`config.mk`:
```
export PLATFORM = asap7
export DESIGN_NAME = param_step_controller
export DESIGN_NICKNAME = d
export VERILOG_FILES = /design/src/rtl/param_step_controller.sv
export SDC_FILE = /design/constraint.sdc
export NUM_CORES = 1
export LEC_CHECK = 0
export BUFFER_PORTS_ARGS = -buffer_cell BUFx2_ASAP7_75t_R
export CAP_MARGIN = 20
export CORE_AREA = 2 2 7.8 8
export CORNER = TC
export CTS_CLUSTER_DIAMETER = 20
export CTS_CLUSTER_SIZE = 25
export DETAILED_ROUTE_END_ITERATION = 8
export DIE_AREA = 0 0 9.8 10
export PLACE_DENSITY = 0.62
export SLEW_MARGIN = 20
export SYNTH_ARGS = -nofsm -noshare
export SYNTH_HDL_FRONTEND = slang
export SYNTH_SLANG_ARGS = --single-unit
```
`constraint.sdc`:
```
# times in ps, capacitances in fF
create_clock -name clk -period 620 [get_ports clk]
set_input_delay 31 -clock clk [delete_from_list [all_inputs] [get_ports clk]]
set_output_delay 31 -clock clk [all_outputs]
set_load 1 [all_outputs]
```
`src/rtl/param_step_controller.sv`:
```
// Multi-cycle step controller for the register/ALU datapath.
// Sequences IDLE/T0..T3 with run/hold/done handshaking.
module param_step_controller #(
    parameter int DATA_W     = 10,
    parameter int REG_W      = 2,
    parameter int AUTO_FETCH = 1
) (
    input  logic              clk,
    input  logic              reset,
    input  logic              run,
    input  logic              hold,
    input  logic [DATA_W-1:0] instr,
    output logic              busy,
    output logic              done,
    output logic              illegal,
    output logic [DATA_W-1:0] imm,
    output logic              imm_en,
    output logic [REG_W-1:0]  rin,
    output logic [REG_W-1:0]  rout,
    output logic [3:0]        alu_op,
    output logic              enw,
    output logic              enr,
    output logic              ain,
    output logic              gin,
    output logic              gout,
    output logic              ext,
    output logic              irin
);

    localparam int IMM_W = DATA_W - 2 - REG_W;

    localparam logic [3:0] OP_ADD = 4'h2;
    localparam logic [3:0] OP_SUB = 4'h3;

    typedef enum logic [2:0] {
        IDLE,
        T0,
        T1,
        T2,
        T3
    } state_t;

    state_t state;
    state_t nxt;
    state_t fin;

    logic             immf;
    logic             immsub;
    logic [REG_W-1:0] rx;
    logic [REG_W-1:0] ry;
    logic [3:0]       fn;
    logic [IMM_W-1:0] immv;

    logic c_imm;
    logic c_load;
    logic c_copy;
    logic c_un;
    logic c_bad;
    logic c_bin;

    assign immf   = instr[DATA_W-1];
    assign immsub = instr[DATA_W-2];
    assign rx     = instr[DATA_W-3 -: REG_W];
    assign ry     = instr[DATA_W-3-REG_W -: REG_W];
    assign fn     = instr[3:0];
    assign immv   = instr[IMM_W-1:0];

    // Mutually exclusive instruction classes; together they cover every word.
    assign c_imm  = immf;
    assign c_load = !immf && (fn == 4'h0);
    assign c_copy = !immf && (fn == 4'h1);
    assign c_un   = !immf && (fn == 4'h4 || fn == 4'h5);
    assign c_bad  = !immf && (fn >= 4'hC);
    assign c_bin  = !immf && !c_load && !c_copy
                    && !c_un && !c_bad;

    assign fin = (AUTO_FETCH != 0 && run) ? T0 : IDLE;

    always_ff @(posedge clk) begin
        if (reset)
            state <= IDLE;
        else
            state <= nxt;
    end

    always_comb begin
        nxt = state;
        if (!hold) begin
            case (state)
                IDLE:    if (run) nxt = T0;
                T0:      nxt = T1;
                T1:      nxt = (c_imm || c_bin || c_un) ? T2 : fin;
                T2:      nxt = c_un ? fin : T3;
                T3:      nxt = fin;
                default: nxt = IDLE;
            endcase
        end
    end

    always_comb begin
        busy    = !reset && (state != IDLE);
        done    = 1'b0;
        illegal = 1'b0;
        imm     = '0;
        imm_en  = 1'b0;
        rin     = '0;
        rout    = '0;
        alu_op  = 4'h0;
        enw     = 1'b0;
        enr     = 1'b0;
        ain     = 1'b0;
        gin     = 1'b0;
        gout    = 1'b0;
        ext     = 1'b0;
        irin    = 1'b0;
        if (!reset && !hold) begin
            case (state)
                T0: begin
                    ext  = 1'b1;
                    irin = 1'b1;
                end
                T1: begin
                    unique case (1'b1)
                        c_imm, c_bin: begin
                            rout = rx;
                            enr  = 1'b1;
                            ain  = 1'b1;
                        end
                        c_load: begin
                            ext  = 1'b1;
                            rin  = rx;
                            enw  = 1'b1;
                            done = 1'b1;
                        end
                        c_copy: begin
                            rout = ry;
                            rin  = rx;
                            enr  = 1'b1;
                            enw  = 1'b1;
                            done = 1'b1;
                        end
                        c_un: begin
                            rout   = ry;
                            enr    = 1'b1;
                            gin    = 1'b1;
                            alu_op = fn;
                        end
                        c_bad: illegal = 1'b1;
                    endcase
                end
                T2: begin
                    unique case (1'b1)
                        c_imm: begin
                            gin    = 1'b1;
                            imm_en = 1'b1;
                            imm    = {{(DATA_W-IMM_W){1'b0}}, immv};
                            alu_op = immsub ? OP_SUB : OP_ADD;
                        end
                        c_un: begin
                            gout = 1'b1;
                            rin  = rx;
                            enw  = 1'b1;
                            done = 1'b1;
                        end
                        default: begin
                            rout   = ry;
                            enr    = 1'b1;
                            gin    = 1'b1;
                            alu_op = fn;
                        end
                    endcase
                end
                T3: begin
                    gout = 1'b1;
                    rin  = rx;
                    enw  = 1'b1;
                    done = 1'b1;
                end
                default: ;
            endcase
        end
    end

endmodule

```
==> run_results.csv, run 1 <==
group,metric,value,unit
finish,nFillCells,185,
clock_tree,root_buffer,"BUFx2",
global_routing,grtUsageTotal,3.496,%
global_routing,grt_max_degree,16,
clock_tree,clk_latency,34,ps
setup_path,cp-end-kind,"primary output",
drt,vias_per_cell,5.588,
setup_path,startpoint_type,"register",
synth,netlist_instances,85,
clock_tree,cts_hold_buf,0,
synth,ys_seq_area_share,9.077,%
drt,routedWlPerCell,1.763,µm
sta,min_period,311.4,ps
synth,synthesis.area,9.637,µm²
clock_tree,clkSlewWorstSetupHoldPaths,10,ps
drt,drt-pass1-iter-count,2,
power,p_total,0.02980,mW
drt,remaining_drc_errors,0,
finish,largest_register,"state",
power,powerDensity,2315,nW/µm²
floorplanning,rows,21,
floorplanning,die-area,98.00,µm²
placement,hpwl,238.9,µm
clock_tree,numCtsBuffers,3,
drt,first_iter_violations,24,
placement,io_buffers,38,
status,outcome,"completed",
sta,finalSetupTns,0,ps
sta,setup_violations,0,
drt,route.vias.total,894,
synth,dominantRegCellSynth,"DFFHQNx1",
sta,fin_skew,1.075,ps
finish,syn2layout_area_growth,33.59,%
flow_run,maxCapViolations,0,
setup_path,cp_data_required_time,589,ps
clock_tree,ctsResizeCount,0,
placement,gp_congestion,0.5023,
synth,synth-seq-cells,3,
synth,synth_cell_types,31,
setup_path,cp_max_fo,9,
sta,finalCritPeriodShare,50.22,%
sta,drv_slew,0,
clock_tree,cts_tree,"done",
finish,largest_register_ff_count,3,
clock_tree,cts_buffer_depth,2,
hold_path,hold_path.class,"input pin to register",
drt,final_antenna_net_count,0,
power,power_leakage,13.28,nW
finish,layout_common_cells,"BUFx2 (42), AND2x2 (10), AND3x1 (8)",
global_routing,grt_pass1_wl,444,µm
global_routing,overflow,0,
finish,drive_gt1_share,67.80,%
drt,drt-total-wl,282,µm
power,ir_worst_vdd,1.248,mV
floorplanning,core,32.46,µm²
floorplanning,ioPinCount,43,
setup_path,critical_path_class,"register to primary output",
sta,rsz0062_at_grt,"false",
synth,async_flop_share,0,%
sta,max-slew-margin-rel,72.18,%
floorplanning,die_x,9.800,µm
sta,fmax,3211,MHz
synth,yosysWarnings,1,
synth,avgSynthCellArea,0.1134,µm²
finish,largestRegisters,"state: 3 flops",
clock_tree,htree_levels,1,
global_routing,first_global_vias,872,
finish,nets,133,
clock_tree,clkSinkCount,3,
finish,antenna_cells,0,
finish,final_common_cell,"BUFx2",
sta,tightest_slew,89.01,ps
clock_tree,postCtsSetupBuffers,0,
floorplanning,fp.dieH,10,µm
setup_path,cp.arrival,280,ps
floorplanning,start_util,29.69,%
sta,hold_viol_final,0,
metrics by stage:
| stage | utilization, % | instances | worst slack (ps) | hold WS [ps] | cell area, µm² |
|---|---|---|---|---|---|
| after floorplan | - | 88 | 392.3 | 37.91 | 9.769 |
| after global placement | 38.77 | 156 | 350.2 | 54.48 | 12.58 |
| after detailed placement | 38.77 | 156 | 347.3 | 55.62 | 12.58 |
| after CTS | 39.67 | 160 | 307.7 | 16.81 | 12.87 |
| after global routing | 39.67 | 160 | 297.7 | 17.60 | 12.87 |
| final | 39.67 | 160 | 308.6 | 18.01 | 12.87 |
where the power goes:
part           total (mW)  leakage, nW  internal (mW)  switching [mW]
clock network     0.00953        0.273        0.00642         0.00311
logic              0.0125         12.3        0.00615         0.00635
registers         0.00777        0.671        0.00648         0.00128
final timing paths:
kind	from	to	slack (ps)	cells past startpoint
min	reset	state[2]	18	2
min reg2reg	state[1]	state[1]	97	2
max reg2reg	state[1]	state[0]	411	4
max	state[0]	imm[1]	309	5
cells by family after synthesis:
logic type | after synthesis | synth area share (%)
flops | 3 | 9.077
other cells | 1 | 0.4539
simple gates | 40 | 45.23
buf+inv | 17 | 15.13
compound gates | 23 | 28.29
xor+xnor | 1 | 1.815
per-layer routing:
metal	global-route usage [%]	vias up	wire [µm]
M7	0	-	0
M1	-	357	-
M6	0	0	0
M4	3.461	26	46
M5	1.225	0	17
M3	6.618	66	126
M2	5.951	445	92
cell usage after synthesis, types with 2 or more instances:
library cell,number,share of area [%]
NOR2x1,3,2.7
OA21x2,5,5.3
AO32x2,2,2.7
DFFHQNx1,3,9.1
INVx1,2,0.91
AOI21x1,3,3.6
OA211x2,5,6.1
AND4x1,2,2.1
NAND2x1,2,1.8
BUFx6f,4,6.1
INVx2,2,1.2
BUFx2,7,5.3
AO32x1,2,2.4
AND2x4,6,9.1
AND3x1,8,7.3
AND2x2,10,9.1
AO21x1,4,3.6
OA31x2,2,4.5
cell type report:
cell class	instances	area [µm²]	area share, %
Multi-Input combinational cell	64	7.261	56.40
Timing Repair Buffer	38	2.770	21.52
Tap cell	42	1.225	9.513
Sequential cell	3	0.8748	6.795
Clock buffer	4	0.2916	2.265
Inverter	5	0.2770	2.152
Tie cell	4	0.1750	1.359
worst max-delay path: stages, from the launching register on:
cell and delay (ps):
DFFHQNx1 82, INVx2 18, AND3x2 40, AND3x1 55, AND2x4 30, BUFx2 19
(Power assumes the default switching activity.)
==> inputs of run 2 (changes only) <==
Clock period 620 ps to 310 ps, I/O delays scaled along.
==> run_results.csv, run 2 (synthesized netlist as in run 1, its figures left out) <==
group,metric,value,unit
finish,drive_gt1_share,67.80,%
sta,drv_slew,0,
sta,finalSetupTns,0,ps
flow_run,maxCapViolations,0,
setup_path,worst_path_largest_cell_delay,82,ps
sta,tightest_slew,88.97,ps
clock_tree,cts_tree,"done",
drt,first_iter_violations,13,
setup_path,critical-path-slowest-cell,"DFFHQNx1",
setup_path,r2r_slack,101,ps
floorplanning,rows,21,
sta,fmax,3380,MHz
clock_tree,postCtsSetupBuffers,0,
placement,dpl.cell_count,156,
placement,io_buffers,38,
setup_path,cp_max_fo,9,
floorplanning,core,32.46,µm²
setup_path,cp_top_family,"simple AND/OR/NAND/NOR gates",
clock_tree,htree_levels,1,
clock_tree,clkSinkCount,3,
finish,layout_common_cells,"BUFx2 (42), AND2x2 (10), AND3x1 (8)",
setup_path,critical_path_class,"register to primary output",
drt,route.vias.total,896,
finish,instances_no_fill,160,
clock_tree,clkSlewWorstSetupHoldPaths,10,ps
setup_path,critPathBufInv,2,
floorplanning,die-area,98.00,µm²
finish,nets,133,
finish,largestRegisters,"state: 3 flops",
setup_path,cp-end-kind,"primary output",
setup_path,startpoint_type,"register",
global_routing,first_global_vias,872,
sta,min_period,295.9,ps
placement,gp_congestion,0.5023,
sta,setup_violations,0,
finish,largest_register,"state",
finish,syn2layout_area_growth,33.59,%
finish,largest_register_ff_count,3,
drt,remaining_drc_errors,0,
setup_path,cp_data_required_time,295,ps
status,outcome,"completed",
finish,final_common_cell,"BUFx2",
global_routing,grtUsageTotal,3.496,%
sta,hold_viol_final,0,
setup_path,crit_chain,"INVx2 > AND3x2 > AND3x1 > AND2x4 > BUFx2",
global_routing,overflow,0,
finish,nFillCells,185,
global_routing,grt_pass1_wl,444,µm
clock_tree,cts_hold_buf,0,
drt,final_antenna_net_count,0,
floorplanning,start_util,29.69,%
clock_tree,ctsResizeCount,0,
floorplanning,fp.dieH,10,µm
power,power_leakage,13.28,nW
drt,drt-total-wl,282,µm
sta,finalCritPeriodShare,95.45,%
floorplanning,ioPinCount,43,
drt,vias_per_cell,5.600,
clock_tree,root_buffer,"BUFx2",
clock_tree,cts_buffer_depth,2,
setup_path,cp.arrival,280,ps
global_routing,grt_max_degree,16,
clock_tree,clk_latency,34,ps
power,ir_worst_vdd,2.495,mV
finish,antenna_cells,0,
clock_tree,numCtsBuffers,3,
sta,fin_skew,1.055,ps
power,powerDensity,4628,nW/µm²
hold_path,hold_path.class,"input pin to register",
sta,rsz0062_at_grt,"false",
drt,drt-pass1-iter-count,2,
floorplanning,die_x,9.800,µm
placement,hpwl,238.9,µm
sta,max-slew-margin-rel,72.20,%
drt,routedWlPerCell,1.763,µm
## run 2: cell counts in the layout (fill, tap and decap cells not counted)
Identical to the previous run, type by type.
## run 2: area by class of cell
type | instances | area (µm²) | area share (%)
multi-input cells | 64 | 7.261 | 56.40
repair buffers | 38 | 2.770 | 21.52
well taps | 42 | 1.225 | 9.513
flip-flops and latches | 3 | 0.8748 | 6.795
clock buffers | 4 | 0.2916 | 2.265
inverters | 5 | 0.2770 | 2.152
tie cells | 4 | 0.1750 | 1.359
## run 2: layer usage
metal | vias to the layer above | global-route usage [%] | routed length, µm
M7 | - | 0 | 0
M6 | 0 | 0 | 0
M3 | 66 | 6.618 | 126
M2 | 447 | 5.951 | 92
M5 | 0 | 1.225 | 17
M4 | 26 | 3.461 | 46
M1 | 357 | - | -
## run 2: worst register-to-register path, stage delays in order, from the launching register on
cell	delay, ps
DFFHQNx1	76
INVx3	22
AND3x4	34
AND3x1	33
OA31x2	32
## run 2: final timing paths
kind                  from  endpoint  cells past startpoint
setup / recovery  state[0]    imm[1]                      5
hold / removal       reset  state[2]                      2
setup reg to reg  state[1]  state[0]                      4
hold reg to reg   state[1]  state[1]                      2
## run 2: report_power, final
group	internal, mW	total (mW)	leakage (nW)	switching [mW]
logic	0.0123	0.0250	12.3	0.0127
clock network	0.0128	0.0190	0.273	0.00620
registers	0.0130	0.0155	0.671	0.00257
total	0.0381	0.0596	13.3	0.0215
## run 2: through the flow
step                cell area, µm²  setup WS, ps  util [%]  hold WS [ps]  power (mW)
floorplan                    9.769         97.79         -         22.41     0.03706
global placement             12.58         55.69     38.77         38.98     0.04077
detailed placement           12.58         52.79     38.77         40.10     0.04093
CTS                          12.87         13.20     39.67         1.316     0.06031
global route                 12.87         3.172     39.67         2.107     0.06270
finish                       12.87         14.11     39.67         2.475     0.05958
==> inputs of run 3 (changes only) <==
Settings changed: CORE_AREA 2 2 7.8 8 to 1 1 5.2 9.4, DIE_AREA 0 0 9.8 10 to 0 0 6.2 10.4, PLACE_DENSITY 0.62 to 0.64.
==> run_results.csv, run 3 (synthesized netlist as in run 1, its figures left out) <==
group,metric,value,unit
placement,placed_area,13.19,µm²
clock_tree,clkSinkCount,3,
finish,layout_common_cells,"BUFx2 (42), AND2x2 (10), AND3x1 (8)",
global_routing,use_m2,6.583,%
setup_path,critical_path_class,"register to primary output",
setup_path,reg2reg_depth,4,
clock_tree,cts_hold_buf,0,
power,ir_worst_vdd,1.641,mV
drt,remaining_drc_errors,0,
global_routing,top_usage_layer,"M3",
sta,finalCritPeriodShare,94.71,%
clock_tree,clkSlewWorstSetupHoldPaths,11,ps
drt,vias_per_cell,5.034,
floorplanning,core,33.68,µm²
sta,setup_violations,0,
global_routing,grt_use_m3,11.83,%
global_routing,use_m4,2.569,%
setup_path,cp-end-kind,"primary output",
setup_path,worstReg2RegStart,"state[0]",
setup_path,r2r_slack,93,ps
finish,largest_register_ff_count,3,
drt,routedWlPerCell,1.408,µm
floorplanning,ioPinCount,43,
clock_tree,htree_levels,1,
sta,tightest_slew,89.59,ps
clock_tree,numCtsBuffers,3,
sta,drv_slew,0,
setup_path,worstReg2RegEnd,"state[0]",
global_routing,first_global_vias,981,
hold_path,min_to,"state[2]",
hold_path,min_from,"reset",
sta,min_period,293.6,ps
floorplanning,start_util,28.61,%
finish,largestRegisters,"state: 3 flops",
finish,largest_register,"state",
global_routing,grtUsageTotal,5.037,%
clock_tree,cts_tree,"done",
setup_path,cp.arrival,278,ps
clock_tree,cts_buffer_depth,2,
drt,first_iter_violations,4,
sta,max-slew-margin-rel,72.00,%
finish,antenna_cells,0,
sta,finalSetupTns,0,ps
clock_tree,clk_latency,34,ps
drt,final_antenna_net_count,0,
status,outcome,"completed",
hold_path,min_path_cells,2,
clock_tree,root_buffer,"BUFx2",
floorplanning,rows,30,
sta,fmax,3406,MHz
drt,drt-pass1-iter-count,3,
placement,gp_congestion,0.5485,
global_routing,grt_pass1_wl,405,µm
setup_path,cp_max_fo,8,
sta,rsz0062_at_grt,"false",
clock_tree,ctsResizeCount,0,
clock_tree,postCtsSetupBuffers,0,
setup_path,cp_data_required_time,295,ps
floorplanning,die_x,6.200,µm
sta,fin_skew,1.709,ps
drt,drt-total-wl,252,µm
placement,hpwl,224.1,µm
sta,hold_viol_final,0,
finish,final_area,13.49,µm²
hold_path,hold_path.class,"input pin to register",
finish,nets,134,
floorplanning,die-area,64.48,µm²
global_routing,overflow,0,
floorplanning,fp.dieH,10.40,µm
finish,final_common_cell,"BUFx2",
global_routing,grt_max_degree,16,
finish,drive_gt1_share,68.07,%
finish,syn2layout_area_growth,39.95,%
power,power_leakage,13.42,nW
drt,route.vias.total,901,
flow_run,maxCapViolations,0,
power,powerDensity,4485,nW/µm²
setup_path,startpoint_type,"register",
placement,io_buffers,38,
-- run 3: worst max path at each step --
| stage | start | end |
|---|---|---|
| 2_1_floorplan | state[1] | imm[0] |
| 3_3_place_gp | state[1] | imm[4] |
| 3_5_place_dp | state[1] | imm[4] |
| 4_1_cts | state[1] | imm[4] |
| 5_1_grt | state[1] | imm[4] |
| 6_report | state[1] | imm[4] |
-- run 3: critical path, stage by stage, from the launching register on --
cell      delay [ps]
DFFHQNx1          75
INVx3             20
AND3x2            41
AND3x1            56
AND2x4            31
BUFx2             18
-- run 3: layout make-up --
cell class,instances,area [µm²]
clock buffers,4,0.2916
tie cells,4,0.1750
inverters,5,0.2770
fillers,203,20.19
well taps,60,1.750
flip-flops and latches,3,0.8748
repair buffers,39,2.858
multi-input cells,64,7.261
-- run 3: per-stage QoR --
stage	setup slack (ps)	power (mW)	hold WS (ps)	utilization [%]	cells
detailed placement	57.04	0.04155	38.86	39.18	175
global route	6.835	0.06383	0.5378	40.04	179
floorplan	97.79	0.03706	22.41	-	88
finish	16.41	0.06049	2.040	40.04	179
global placement	59.54	0.04142	38.72	39.18	175
CTS	16.53	0.06100	1.792	40.04	179
-- run 3: where the power goes --
group          internal [mW]  total [mW]  switching [mW]
registers             0.0130      0.0150         0.00208
clock network         0.0129      0.0192         0.00635
logic                 0.0128      0.0262          0.0134
total                 0.0386      0.0605          0.0219
-- run 3: metal layers --
layer / up-vias / wire length, µm
M7: - / 0
M6: 0 / 0
M5: 0 / 26
M4: 30 / 21
M3: 56 / 141
M2: 455 / 61
M1: 360 / -
